`config.mk`:
```
export PLATFORM = ihp-sg13g2
export DESIGN_NAME = lcd_timing_driver
export DESIGN_NICKNAME = d
export VERILOG_FILES = /design/src/rtl/lcd_timing_driver.sv
export SDC_FILE = /design/constraint.sdc
export NUM_CORES = 1
export LEC_CHECK = 0
export BUFFER_PORTS_ARGS = -buffer_cell sg13g2_buf_4
export CORE_UTILIZATION = 55
export DETAILED_ROUTE_END_ITERATION = 16
export PLACE_DENSITY = 0.92
export SLEW_MARGIN = 20
export SYNTH_ARGS = -nofsm -noshare
export SYNTH_HDL_FRONTEND = slang
export SYNTH_SLANG_ARGS = --single-unit
export TNS_END_PERCENT = 5
```
`constraint.sdc`:
```
create_clock -name lcd_pclk -period 2.78 [get_ports lcd_pclk]
set_clock_uncertainty 0.15 [all_clocks]
set_input_delay 0.417 -clock lcd_pclk [delete_from_list [all_inputs] [get_ports lcd_pclk]]
set_output_delay 0.417 -clock lcd_pclk [all_outputs]
set_load 0.02 [all_outputs]
```
`src/rtl/lcd_timing_driver.sv`:
```
// RGB-LCD timing generator: free-running H/V counters, one-cycle-ahead pixel requests,
// and a single aligned output register stage for the panel pins.
module lcd_timing_driver #(
    parameter int unsigned H_SYNC   = 128,
    parameter int unsigned H_BACK   = 88,
    parameter int unsigned H_DISP   = 800,
    parameter int unsigned H_FRONT  = 40,
    parameter int unsigned V_SYNC   = 2,
    parameter int unsigned V_BACK   = 33,
    parameter int unsigned V_DISP   = 480,
    parameter int unsigned V_FRONT  = 10,
    parameter bit          SYNC_POL = 1'b0
) (
    input  logic        lcd_pclk,
    input  logic        rst_n,
    input  logic [23:0] pixel_data,
    output logic [10:0] pixel_xpos,
    output logic [10:0] pixel_ypos,
    output logic [10:0] h_disp,
    output logic [10:0] v_disp,
    output logic        lcd_hs,
    output logic        lcd_vs,
    output logic        lcd_de,
    output logic [23:0] lcd_rgb,
    output logic        lcd_bl,
    output logic        frame_start
);

    localparam int unsigned CW      = 11;
    localparam int unsigned H_TOTAL = H_SYNC + H_BACK + H_DISP + H_FRONT;
    localparam int unsigned V_TOTAL = V_SYNC + V_BACK + V_DISP + V_FRONT;

    localparam logic [CW-1:0] HT_M1   = CW'(H_TOTAL - 1);
    localparam logic [CW-1:0] VT_M1   = CW'(V_TOTAL - 1);
    localparam logic [CW-1:0] HS_END  = CW'(H_SYNC);
    localparam logic [CW-1:0] VS_END  = CW'(V_SYNC);
    localparam logic [CW-1:0] HSB     = CW'(H_SYNC + H_BACK);
    localparam logic [CW-1:0] HDE     = CW'(H_SYNC + H_BACK + H_DISP);
    localparam logic [CW-1:0] VSB     = CW'(V_SYNC + V_BACK);
    localparam logic [CW-1:0] VDE     = CW'(V_SYNC + V_BACK + V_DISP);
    // Requests lead the display window by one cycle to cover the source's register stage.
    localparam logic [CW-1:0] HREQ_LO = CW'(H_SYNC + H_BACK - 1);
    localparam logic [CW-1:0] HREQ_HI = CW'(H_SYNC + H_BACK + H_DISP - 1);

    logic [CW-1:0] h_cnt;
    logic [CW-1:0] v_cnt;
    logic          active_line;
    logic          req_win;
    logic          de_i;
    logic          hs_i;
    logic          vs_i;

    // Horizontal counter wraps every line; vertical advances on the horizontal wrap.
    always_ff @(posedge lcd_pclk or negedge rst_n) begin
        if (!rst_n) begin
            h_cnt <= '0;
            v_cnt <= '0;
        end else if (h_cnt == HT_M1) begin
            h_cnt <= '0;
            v_cnt <= (v_cnt == VT_M1) ? '0 : v_cnt + CW'(1);
        end else begin
            h_cnt <= h_cnt + CW'(1);
        end
    end

    // Phase decode and pixel request coordinates.
    always_comb begin
        active_line = (v_cnt >= VSB) && (v_cnt < VDE);
        req_win     = active_line && (h_cnt >= HREQ_LO) && (h_cnt < HREQ_HI);
        de_i        = active_line && (h_cnt >= HSB) && (h_cnt < HDE);
        hs_i        = (h_cnt < HS_END);
        vs_i        = (v_cnt < VS_END);
        pixel_xpos  = req_win ? (h_cnt - HREQ_LO) : '0;
        pixel_ypos  = req_win ? (v_cnt - VSB) : '0;
    end

    // Single register stage keeps all panel pins mutually aligned.
    always_ff @(posedge lcd_pclk or negedge rst_n) begin
        if (!rst_n) begin
            lcd_hs      <= ~SYNC_POL;
            lcd_vs      <= ~SYNC_POL;
            lcd_de      <= 1'b0;
            lcd_rgb     <= '0;
            lcd_bl      <= 1'b0;
            frame_start <= 1'b0;
        end else begin
            lcd_hs      <= hs_i ? SYNC_POL : ~SYNC_POL;
            lcd_vs      <= vs_i ? SYNC_POL : ~SYNC_POL;
            lcd_de      <= de_i;
            lcd_rgb     <= de_i ? pixel_data : '0;
            lcd_bl      <= 1'b1;
            frame_start <= (h_cnt == '0) && (v_cnt == '0);
        end
    end

    assign h_disp = CW'(H_DISP);
    assign v_disp = CW'(V_DISP);

endmodule
```
Yosys cells after proc, flatten, opt, wreduce, memory -nomap -nowiden
Index checks and enable logic that the tools add are counted.
{"block": "word_totals", "reg_bits": 51, "in_bits": 26, "word_cells": 37}
{"block": "classes", "n_addsub": 4, "magnitude_cmp": 8, "n_eq_ne": 2, "n_mux": 7, "reduce_logical": 8}
{"op": "two-way mux 11 bit", "n": 4}
{"op": "< comparator 11 x 10 -> 1 bit, second input constant", "n": 3}
{"op": "two-way mux 24 bit", "n": 1}
{"op": "adder 11 x 1 -> 11 bit, second input constant", "n": 2}
{"op": "greater-or-equal comparator 11 x 8 -> 1 bit, second input constant", "n": 2}
{"op": "logical NOT 11 bit", "n": 2}
{"op": "equality test 11 x 10 -> 1 bit, second input constant", "n": 1}
{"op": "equality test 11 bit, second input constant", "n": 1}
{"op": "greater-or-equal comparator 11 x 6 -> 1 bit, second input constant", "n": 1}
{"op": "< comparator 11 x 2 -> 1 bit, second input constant", "n": 1}
{"op": "< comparator 11 x 8 -> 1 bit, second input constant", "n": 1}
{"op": "subtractor 11 x 6 -> 11 bit, second input constant", "n": 1}
{"op": "subtractor 11 x 8 -> 11 bit, second input constant", "n": 1}
{"op": "logical AND 1 bit", "n": 6}
{"op": "two-way mux 1 bit", "n": 2}

Logic depth before layout (Yosys ltp)
Gate-level depths: netlist of run 1.
{"block": "depth", "word_depth": 5, "ltp_mapped": 8, "ltp_nobuf": 5}

Least setup slack after synthesis of run 1
OpenSTA, ideal clock, no wires.
{"block": "synth_path", "path_kind": "register -> output", "startpoint": "register h_cnt[0]", "endpoint": "output port pixel_xpos[9]", "arrival_ps": 1168, "slack_ps": 1045, "stages_incl_launch_ff": 8, "cell_sequence": "dfrbpq_1 -> nand4_1 -> nor3_1 -> mux2_1 -> nand3b_1 -> buf_2 -> buf_4 -> nor2_1"}
{"block": "synth_between", "elab_chain_len": 4}
{"element": "start: declaration", "line_no": "45", "rtl": "logic [CW-1:0] h_cnt;"}
{"element": "start signal: assignment", "line_no": "62", "rtl": "h_cnt <= h_cnt + CW'(1);"}
{"element": "greater-or-equal comparator 11 x 8 -> 1 bit", "line_no": "69", "rtl": "req_win = active_line && (h_cnt >= HREQ_LO) && (h_cnt < HREQ_HI);"}
{"element": "logical AND 1 bit (2 in series)", "line_no": "69"}
{"element": "two-way mux 11 bit *", "line_no": "73", "rtl": "pixel_xpos = req_win ? (h_cnt - HREQ_LO) : '0;"}
{"element": "end: declaration", "line_no": "17", "rtl": "output logic [10:0] pixel_xpos,"}
Mark *: on every way between the ends. The rest lies on a longest branch, timed or not.

Final worst setup path of run 1
{"block": "layout_path", "startpoint": "register h_cnt[0]", "endpoint": "output port pixel_ypos[3]"}
{"block": "layout_between", "elab_chain_len": 4}
{"element": "greater-or-equal comparator 11 x 8 -> 1 bit", "line_no": "69"}
{"element": "logical AND 1 bit", "line_no": "69"}
{"element": "logical AND 1 bit *", "line_no": "69"}
{"element": "two-way mux 11 bit *", "line_no": "74", "rtl": "pixel_ypos = req_win ? (v_cnt - VSB) : '0;"}
{"element": "end: declaration", "line_no": "18", "rtl": "output logic [10:0] pixel_ypos,"}
Marked as above.

==> impl_metrics.tcl, run 1 <==
set metrics [dict create \
    status "complete, no violations" \
    io_pins 99 \
    yosysMostFrequentCell "dfrbpq_1" \
    crit_buf_inv 3 \
    drc 0 \
    num_rows 24 \
    worstPathArrival_ps 1890 \
    synth_top_area_cell "dfrbpq_1" \
    slew_headroom_pct 88.7 \
    p_clk_share_pct 21.6 \
    critPathLaunchType "flip-flop" \
    insertion_delay_ps 230 \
    min_path_type "reg -> reg" \
    worst_slack_ps 328 \
    clock_sinks 51 \
    maxCapViolations 0 \
    cp_max_fo 8 \
    hold_ws_ps 161 \
    rsz0062_at_grt "false" \
    clockBufferDepth 2 \
    cp_common_cell "buf_1" \
    start_util_pct 56.1 \
    max-vdd-ir-drop_mv 1.52 \
    drt-total-wl_um 8770 \
    cts_hold_buf 0 \
    fin_nets 378 \
    fin_area_um2 5790 \
    die_h_um 127 \
    critical-path-slowest-cell "dfrbpq_1" \
    fanout_violations 0 \
    core_area_um2 8320 \
    ctsResizeCount 0 \
    first_pass_iters 4 \
    grt_max_degree 9 \
    areaGrowthSynthToFinish_pct 23.9 \
    avgSynthCellArea_um2 17.8 \
    dr_wl_metal4_um 206 \
    num_vias 1900 \
    crit_type "reg -> out" \
    seq_power_share_pct 74.9 \
    metal2_length_um 4330 \
    ant_nets 0 \
    synth_top_area_share_pct 53.5 \
    tns_ps 0 \
    finalPower_mw 1.31 \
    port_buffers 73 \
    ys_seq_area_share_pct 53.5 \
    h-tree-depth 3 \
    root_buffer "buf_4" \
    p_sw_share_pct 14.2 \
    numCtsBuffers 9 \
    cts_setup_buffers 0 \
    vias_per_cell 5.35 \
    final_core_util_pct 69.6 \
    fin_crit_sh_pct 88.2 \
    path_clk_slew_ps 50 \
    p_sw_mw 0.185 \
    wl_metal3_um 4240 \
    crit_chain "nand4_1, nor3_1, mux2_1, nand3b_1, buf_1, buf_1, nor2_1, buf_4" \
    drive_gt1_share_pct 25.1 \
    synthDistinctLibCells 33 \
    max_freq_ghz 0.408 \
    tap_cells 0 \
    p_int_mw 1.12 \
    cts_tree "built" \
    end_kind "output port" \
    power_density_nw_per_um2 226 \
    slew_viol_final 0 \
    synth-main-ff-cell "dfrbpq_1" \
    place_hpwl_um 7200 \
    synth-seq-cells 51 \
    finalNonFillerCells 355 \
    synthTopCellsByArea "dfrbpq_1 54%, and2_1 6.0%, xnor2_1 4.4%, buf_1 4.0%, nor2_1 3.6%" \
    synthXorXnorAreaFrac_pct 7.46 \
    chipWidth_um 127 \
    synth.mux.area_fraction_pct 1.55 \
    antenna_found_initial 0 \
    dieArea_um2 16200 \
    synthSimpleGateAreaFrac_pct 23.2 \
    grt_pass1_wl_um 13600 \
    critPathTopFamily "simple AND/OR/NAND/NOR gates" \
    place_ws_ps 588 \
    yosys-top-cells-count "51 x dfrbpq_1, 31 x and2_1, 26 x buf_1" \
    yosys_warnings 1 \
    tightest_slew_ps 283 \
    detail_route.wl_per_cell_um 24.7 \
    grt_use_total_pct 7.65 \
    p_comb_share_pct 3.5 \
    dp.cells 341 \
    diodes 0 \
    cp_slowest_stage_delay_ps 260 \
    overflow 0 \
    synth_area_um2 4670 \
    synth-compound-area-share_pct 4.66 \
    setup_viol 0 \
    p_leak_nw 201 \
    gp_congestion 0.507 \
    drt_iter0_markers 125 \
    placed_cell_area_um2 5630 \
    top_layer "Metal4" \
    hold_viol 0 \
    critical_path_required_ps 2210 \
    grt_pass1_vias 2018 \
    synthCells 263 \
    synth_comb_area_leader "simple AND/OR/NAND/NOR gates" \
    fin_crit_ps 2450 \
]
logic make-up (layout without fill, tap and decap cells):
kind of cell / count (synthesis) / after routing
flops: 51 / 51
mux: 4 / 4
compound gates: 22 / 22
buf+inv: 43 / 111
other cells: 2 / 26
simple gates: 117 / 117
xor+xnor: 24 / 24
flip-flops by register name (all words and copies together) (netlist names):
| signal | count |
|---|---|
| frame_start | 1 |
| h_cnt | 11 |
| lcd_bl | 1 |
| lcd_de | 1 |
| lcd_hs | 1 |
| lcd_rgb | 24 |
| lcd_vs | 1 |
| v_cnt | 11 |
power groups by stage:
stage	Sequential (mW)	Clock, mW	Combinational, mW
2_1_floorplan	0.993	0	0.0200
3_3_place_gp	0.992	0	0.0433
3_5_place_dp	0.992	0	0.0447
4_1_cts	0.978	0.290	0.0448
5_1_grt	0.976	0.316	0.0499
6_report	0.978	0.282	0.0458
final timing paths:
kind                                 from             to  slack (ps)  cells after the start
worst min register to register  v_cnt[10]      v_cnt[10]         160                      1
worst max register to register   v_cnt[7]    lcd_rgb[21]        1110                      7
max in group asynchronous           rst_n     lcd_rgb[5]        1550                      4
worst max-delay path             h_cnt[0]  pixel_ypos[3]         330                      8
min in group asynchronous           rst_n    lcd_rgb[20]         230                      1
worst min-delay path            v_cnt[10]      v_cnt[10]         160                      1
cell type report:
cell class,instances,area (um^2)
Fill cell,379,2530
Sequential cell,51,2500
Multi-Input combinational cell,167,1720
Timing Repair Buffer,90,1180
Tie cell,26,189
Clock buffer,9,131
Inverter,7,38.1
Clock inverter,5,27.2
worst register-to-register path: stages (launching register included):
cell	delay, ps
dfrbpq_1	250
nor4_2	160
nand4_1	170
and2_1	120
nor4_2	230
buf_1	170
buf_1	160
and2_1	120
routing by layer:
metal   GRT usage (%)  up-vias
Metal1              -     1033
Metal2           18.6      830
Metal3           12.4       37
Metal4          0.297        0
Metal5              0        -
cells in the final DEF (no fill, tap or decap), types with 2 or more instances in the layout:
cell,Yosys,layout
nor3_1,11,11
and3_1,2,2
buf_1,26,17
and4_1,2,2
nor2b_1,7,7
o21ai_1,8,8
nand3_1,9,9
tiehi,1,8
nor4_2,3,3
nor2_1,23,23
tielo,1,18
nand2b_1,2,2
a21o_1,2,2
nand4_1,5,5
and2_1,31,31
a21oi_2,2,2
buf_4,3,82
dfrbpq_1,51,51
mux2_1,4,4
or2_1,3,3
inv_1,7,12
a21oi_1,10,10
nand2_1,13,13
xnor2_1,14,14
xor2_1,10,10
nor4_1,2,2
Power figures use the tool's default switching activity.
==> run 2: changes to the inputs <==
- clock period: 2.78 -> 3 ns (I/O delays scaled with it)
==> run 2 against run 1 <==
Sequential share of layout area stayed put. Global-route usage hardly changed. Critical path depth unchanged. Clock power decreased by 9.6%. Combinational power decreased by 7.6%. Utilization stayed put. Critical endpoint unchanged. Highest routed layer unchanged.
==> impl_metrics.tcl, run 2 (synthesis gave the netlist of run 1 again) <==
set metrics [dict create \
    vias_per_cell 5.32 \
    critical_path_required_ps 2400 \
    power_density_nw_per_um2 208 \
    first_pass_iters 4 \
    fin_crit_sh_pct 85.2 \
    crit_chain "nand4_1, nor3_1, mux2_1, nand3b_1, buf_1, buf_1, nor2_1, buf_4" \
    tightest_slew_ps 287 \
    gp_congestion 0.506 \
    mostFrequentLayoutCell "buf_4" \
    status "complete, no violations" \
    holdPathStages 1 \
    worst_slack_ps 445 \
    numCtsBuffers 9 \
    cts_hold_buf 0 \
    overflow 0 \
    io_pins 99 \
    fin_area_um2 5790 \
    ant_nets 0 \
    dieArea_um2 16200 \
    max-vdd-ir-drop_mv 2.53 \
    crit_type "reg -> out" \
    setup_viol 0 \
    grt_pass1_wl_um 13500 \
    dp.cells 341 \
    root_buffer "buf_4" \
    largest_reg_flops 24 \
    fanout_violations 0 \
    regMostFlops "lcd_rgb" \
    min_from "v_cnt[10]" \
    cts_tree "built" \
    drc 0 \
    path_clk_slew_ps 50 \
    metal2_length_um 4450 \
    cp_max_fo 8 \
    start_util_pct 56.1 \
    ctsResizeCount 0 \
    clockBufferDepth 2 \
    grt_max_degree 9 \
    fin_crit_ps 2550 \
    diodes 0 \
    place_ws_ps 703 \
    min_path_type "reg -> reg" \
    finalPower_mw 1.20 \
    place_hpwl_um 7300 \
    cp-endpoint "pixel_ypos[3]" \
    max_freq_ghz 0.391 \
    tap_cells 0 \
    p_leak_nw 202 \
    clock_sinks 51 \
    detail_route.wl_per_cell_um 24.6 \
    grt_use_total_pct 7.68 \
    mostFrequentLayoutCells "82 x buf_4, 51 x dfrbpq_1, 31 x and2_1" \
    rr_startpoint "v_cnt[7]" \
    cp_common_cell "buf_1" \
    core_area_um2 8320 \
    fin_nets 378 \
    drive_gt1_share_pct 25.1 \
    rsz0062_at_grt "false" \
    drt_iter0_markers 81 \
    finalNonFillerCells 355 \
    drt-total-wl_um 8740 \
    areaGrowthSynthToFinish_pct 23.9 \
    slew_viol_final 0 \
    critical-path-slowest-cell "nor3_1" \
    num_rows 24 \
    tns_ps 0 \
    port_buffers 73 \
    num_vias 1887 \
    insertion_delay_ps 230 \
    slew_headroom_pct 88.5 \
    wl_metal3_um 4160 \
    dr_wl_metal4_um 125 \
    chipWidth_um 127 \
    final_core_util_pct 69.6 \
    worstPathArrival_ps 1950 \
    maxCapViolations 0 \
    placed_cell_area_um2 5630 \
    cts_setup_buffers 0 \
    critPathLaunch "h_cnt[0]" \
    hold_ws_ps 172 \
    end_kind "output port" \
    h-tree-depth 3 \
    critPathLaunchType "flip-flop" \
    nFillCells 374 \
    reg2reg_depth 7 \
    reg2reg_slack_ps 1270 \
    grt_pass1_vias 1934 \
    antenna_found_initial 0 \
    largestRegisters "lcd_rgb x24, h_cnt x11, v_cnt x11" \
    reg2reg_to "lcd_rgb[14]" \
    hold_viol 0 \
    die_h_um 127 \
    cp_slowest_stage_delay_ps 280 \
]
-- run 2: layout make-up --
cell class	instances	area (um^2)	share of cell area, %
repair buffers	90	1180	20.4
tie cells	26	189	3.26
inverters	7	38.1	0.659
clock inverters	5	27.2	0.470
flip-flops and latches	51	2500	43.2
multi-input cells	167	1720	29.7
clock buffers	9	131	2.26
-- run 2: where the power goes --
group / switching, mW / internal [mW]
Combinational: 0.0252 / 0.0171
Sequential: 0.000116 / 0.907
Clock: 0.140 / 0.115
Total: 0.165 / 1.04
-- run 2: per-layer routing --
metal   up-vias  part of all wire (%)  track usage (%)
Metal1     1036                     -                -
Metal2      823                    51             19.7
Metal4        0                   1.4                0
Metal5        -                     0                0
Metal3       28                    48             12.0
-- run 2: worst min path at each step --
stage / slack [ps] / end
finish: 170 / v_cnt[10]
global route: 170 / lcd_rgb[3]
floorplan: 130 / v_cnt[10]
global placement: 150 / v_cnt[10]
CTS: 170 / v_cnt[10]
detailed placement: 160 / v_cnt[10]
-- run 2: critical path, delay by kind of cell (launching register included) --
family	cells	cell delay [ps]
simple gates	4	790
flops	1	260
buf+inv	3	480
mux	1	190
==> run 3: changes to the inputs <==
- ABC_AREA: unset -> 1
==> run 3 against run 2 <==
Cell area grew 3.1%. Die area grew 3.1%. Worst hold slack worse by 1.9 ps. Critical path depth is 2 higher. Area after synthesis rose by 4.3%. Combinational power increased by 23%. Maximum frequency up 7.9%. Utilization increased by 0.69 points. Sequential share of layout area down 1.3 points. Largest power group unchanged.
==> impl_metrics.tcl, run 3 <==
set metrics [dict create \
    min_path_type "reg -> reg" \
    drc 0 \
    cp_slowest_stage_delay_ps 270 \
    num_vias 2102 \
    place_hpwl_um 7570 \
    synthCells 295 \
    mostFrequentLayoutCell "buf_4" \
    grt_pass1_wl_um 14000 \
    num_rows 24 \
    slew_viol_final 0 \
    grt_max_degree 9 \
    rsz0062_at_grt "false" \
    areaGrowthSynthToFinish_pct 22.5 \
    end_kind "output port" \
    gp_congestion 0.525 \
    overflow 0 \
    dr_wl_metal4_um 227 \
    avgSynthCellArea_um2 16.5 \
    diodes 0 \
    io_pins 99 \
    fin_crit_ps 2370 \
    largest_reg_flops 24 \
    synthDistinctLibCells 28 \
    synthXorXnorAreaFrac_pct 4.47 \
    ys_seq_area_share_pct 51.3 \
    clock_sinks 51 \
    synthSimpleGateAreaFrac_pct 29.1 \
    tns_ps 0 \
    worstPathArrival_ps 1770 \
    finalNonFillerCells 388 \
    tightest_slew_ps 306 \
    synthTopCellsByArea "dfrbpq_1 51%, nor2b_2 5.2%, nand2_1 4.6%, xnor2_1 4.5%, nand3_1 3.9%" \
    fanout_violations 0 \
    critical_path_required_ps 2400 \
    cts_setup_buffers 0 \
    tap_cells 0 \
    hold_ws_ps 170 \
    drive_gt1_share_pct 33.0 \
    ctsResizeCount 0 \
    fin_crit_sh_pct 78.9 \
    numCtsBuffers 9 \
    crit_cells 10 \
    synth_top_area_share_pct 51.3 \
    cts_tree "built" \
    yosys-top-cells-count "51 x dfrbpq_1, 31 x nand2_1, 25 x buf_1, 25 x inv_1, 24 x nor2_1" \
    grt_pass1_vias 2112 \
    ant_nets 0 \
    max-vdd-ir-drop_mv 1.33 \
    vias_per_cell 5.42 \
    clockBufferDepth 2 \
    start_util_pct 57.4 \
    nFillCells 396 \
    synth_top_area_cell "dfrbpq_1" \
    yosys_warnings 1 \
    h-tree-depth 3 \
    first_pass_iters 4 \
    largestRegisters "lcd_rgb x24, h_cnt x11, v_cnt x11" \
    path_clk_slew_ps 50 \
    hold_viol 0 \
    slew_headroom_pct 87.8 \
    status "complete, no violations" \
    crit_chain "buf_1, nand2_1, nor2_1, nor2b_1, nor2_1, nor2_1, nand3_1, buf_1, a21oi_1, buf_4" \
    antenna_found_initial 0 \
    dieArea_um2 16700 \
    mostFrequentLayoutCells "82 x buf_4, 51 x dfrbpq_1, 31 x nand2_1" \
    max_freq_ghz 0.422 \
    critPathLaunchType "flip-flop" \
    power_density_nw_per_um2 205 \
    insertion_delay_ps 230 \
    yosysMostFrequentCell "dfrbpq_1" \
    core_area_um2 8490 \
    drt_iter0_markers 210 \
    port_buffers 73 \
    finalPower_mw 1.22 \
    synth.mux.area_fraction_pct 0.373 \
    metal2_length_um 5360 \
    maxCapViolations 0 \
    fin_nets 411 \
    crit_type "reg -> out" \
    wl_metal3_um 3510 \
    chipWidth_um 129 \
    crit_buf_inv 3 \
    p_leak_nw 203 \
    grt_use_total_pct 7.70 \
    regMostFlops "lcd_rgb" \
    synth-seq-cells 51 \
    reg2reg_depth 8 \
    root_buffer "buf_4" \
    cp_max_fo 8 \
    cts_hold_buf 0 \
    critPathTopFamily "simple AND/OR/NAND/NOR gates" \
    synth_comb_area_leader "simple AND/OR/NAND/NOR gates" \
    cp_common_cell "nor2_1" \
    setup_viol 0 \
    critical-path-slowest-cell "nand3_1" \
    holdPathStages 1 \
    drt-total-wl_um 9100 \
    detail_route.wl_per_cell_um 23.4 \
    die_h_um 129 \
    synth-main-ff-cell "dfrbpq_1" \
    dp.cells 374 \
    synth-compound-area-share_pct 3.24 \
    synth_area_um2 4870 \
]
[run 3: report_power, final]
group / switching [mW] / internal [mW]
registers: 0.000108 / 0.906
logic: 0.0251 / 0.0270
clock network: 0.150 / 0.116
[run 3: area by class of cell]
class / count / area (um^2) / area share, %
clock buffers: 9 / 131 / 2.19
clock inverters: 5 / 27.2 / 0.456
inverters: 27 / 151 / 2.52
multi-input cells: 183 / 1810 / 30.3
flip-flops and latches: 51 / 2500 / 41.9
tie cells: 26 / 189 / 3.16
repair buffers: 87 / 1160 / 19.5
[run 3: cell families (layout without fill, tap and decap cells)]
group | Yosys count | count (layout)
mux | 1 | 1
compound gates | 17 | 17
simple gates | 150 | 150
flops | 51 | 51
other cells | 2 | 26
buf+inv | 59 | 128
xor+xnor | 15 | 15
[run 3: final timing paths]
check,endpoint,startpoint,slack (ps)
hold reg to reg,v_cnt[8],v_cnt[8],170
setup reg to reg,lcd_rgb[10],v_cnt[3],1270
max in group asynchronous,lcd_rgb[17],rst_n,1710
setup / recovery,pixel_xpos[5],h_cnt[4],630
hold / removal,v_cnt[8],v_cnt[8],170
min in group asynchronous,v_cnt[4],rst_n,260
[run 3: metrics by stage]
step	worst slack, ps	util [%]	area (um^2)
floorplan	1440	-	5040
global placement	993	68.4	5810
detailed placement	916	68.4	5810
CTS	643	70.3	5970
global route	507	70.3	5970
finish	632	70.3	5970
[run 3: routing by layer]
layer   GRT usage (%)  vias to the layer above  part of all wire [%]
Metal1              -                     1106                     -
Metal3           10.8                       51                    39
Metal4         0.0575                        0                   2.5
Metal5              0                        -                     0
Metal2           21.2                      945                    59
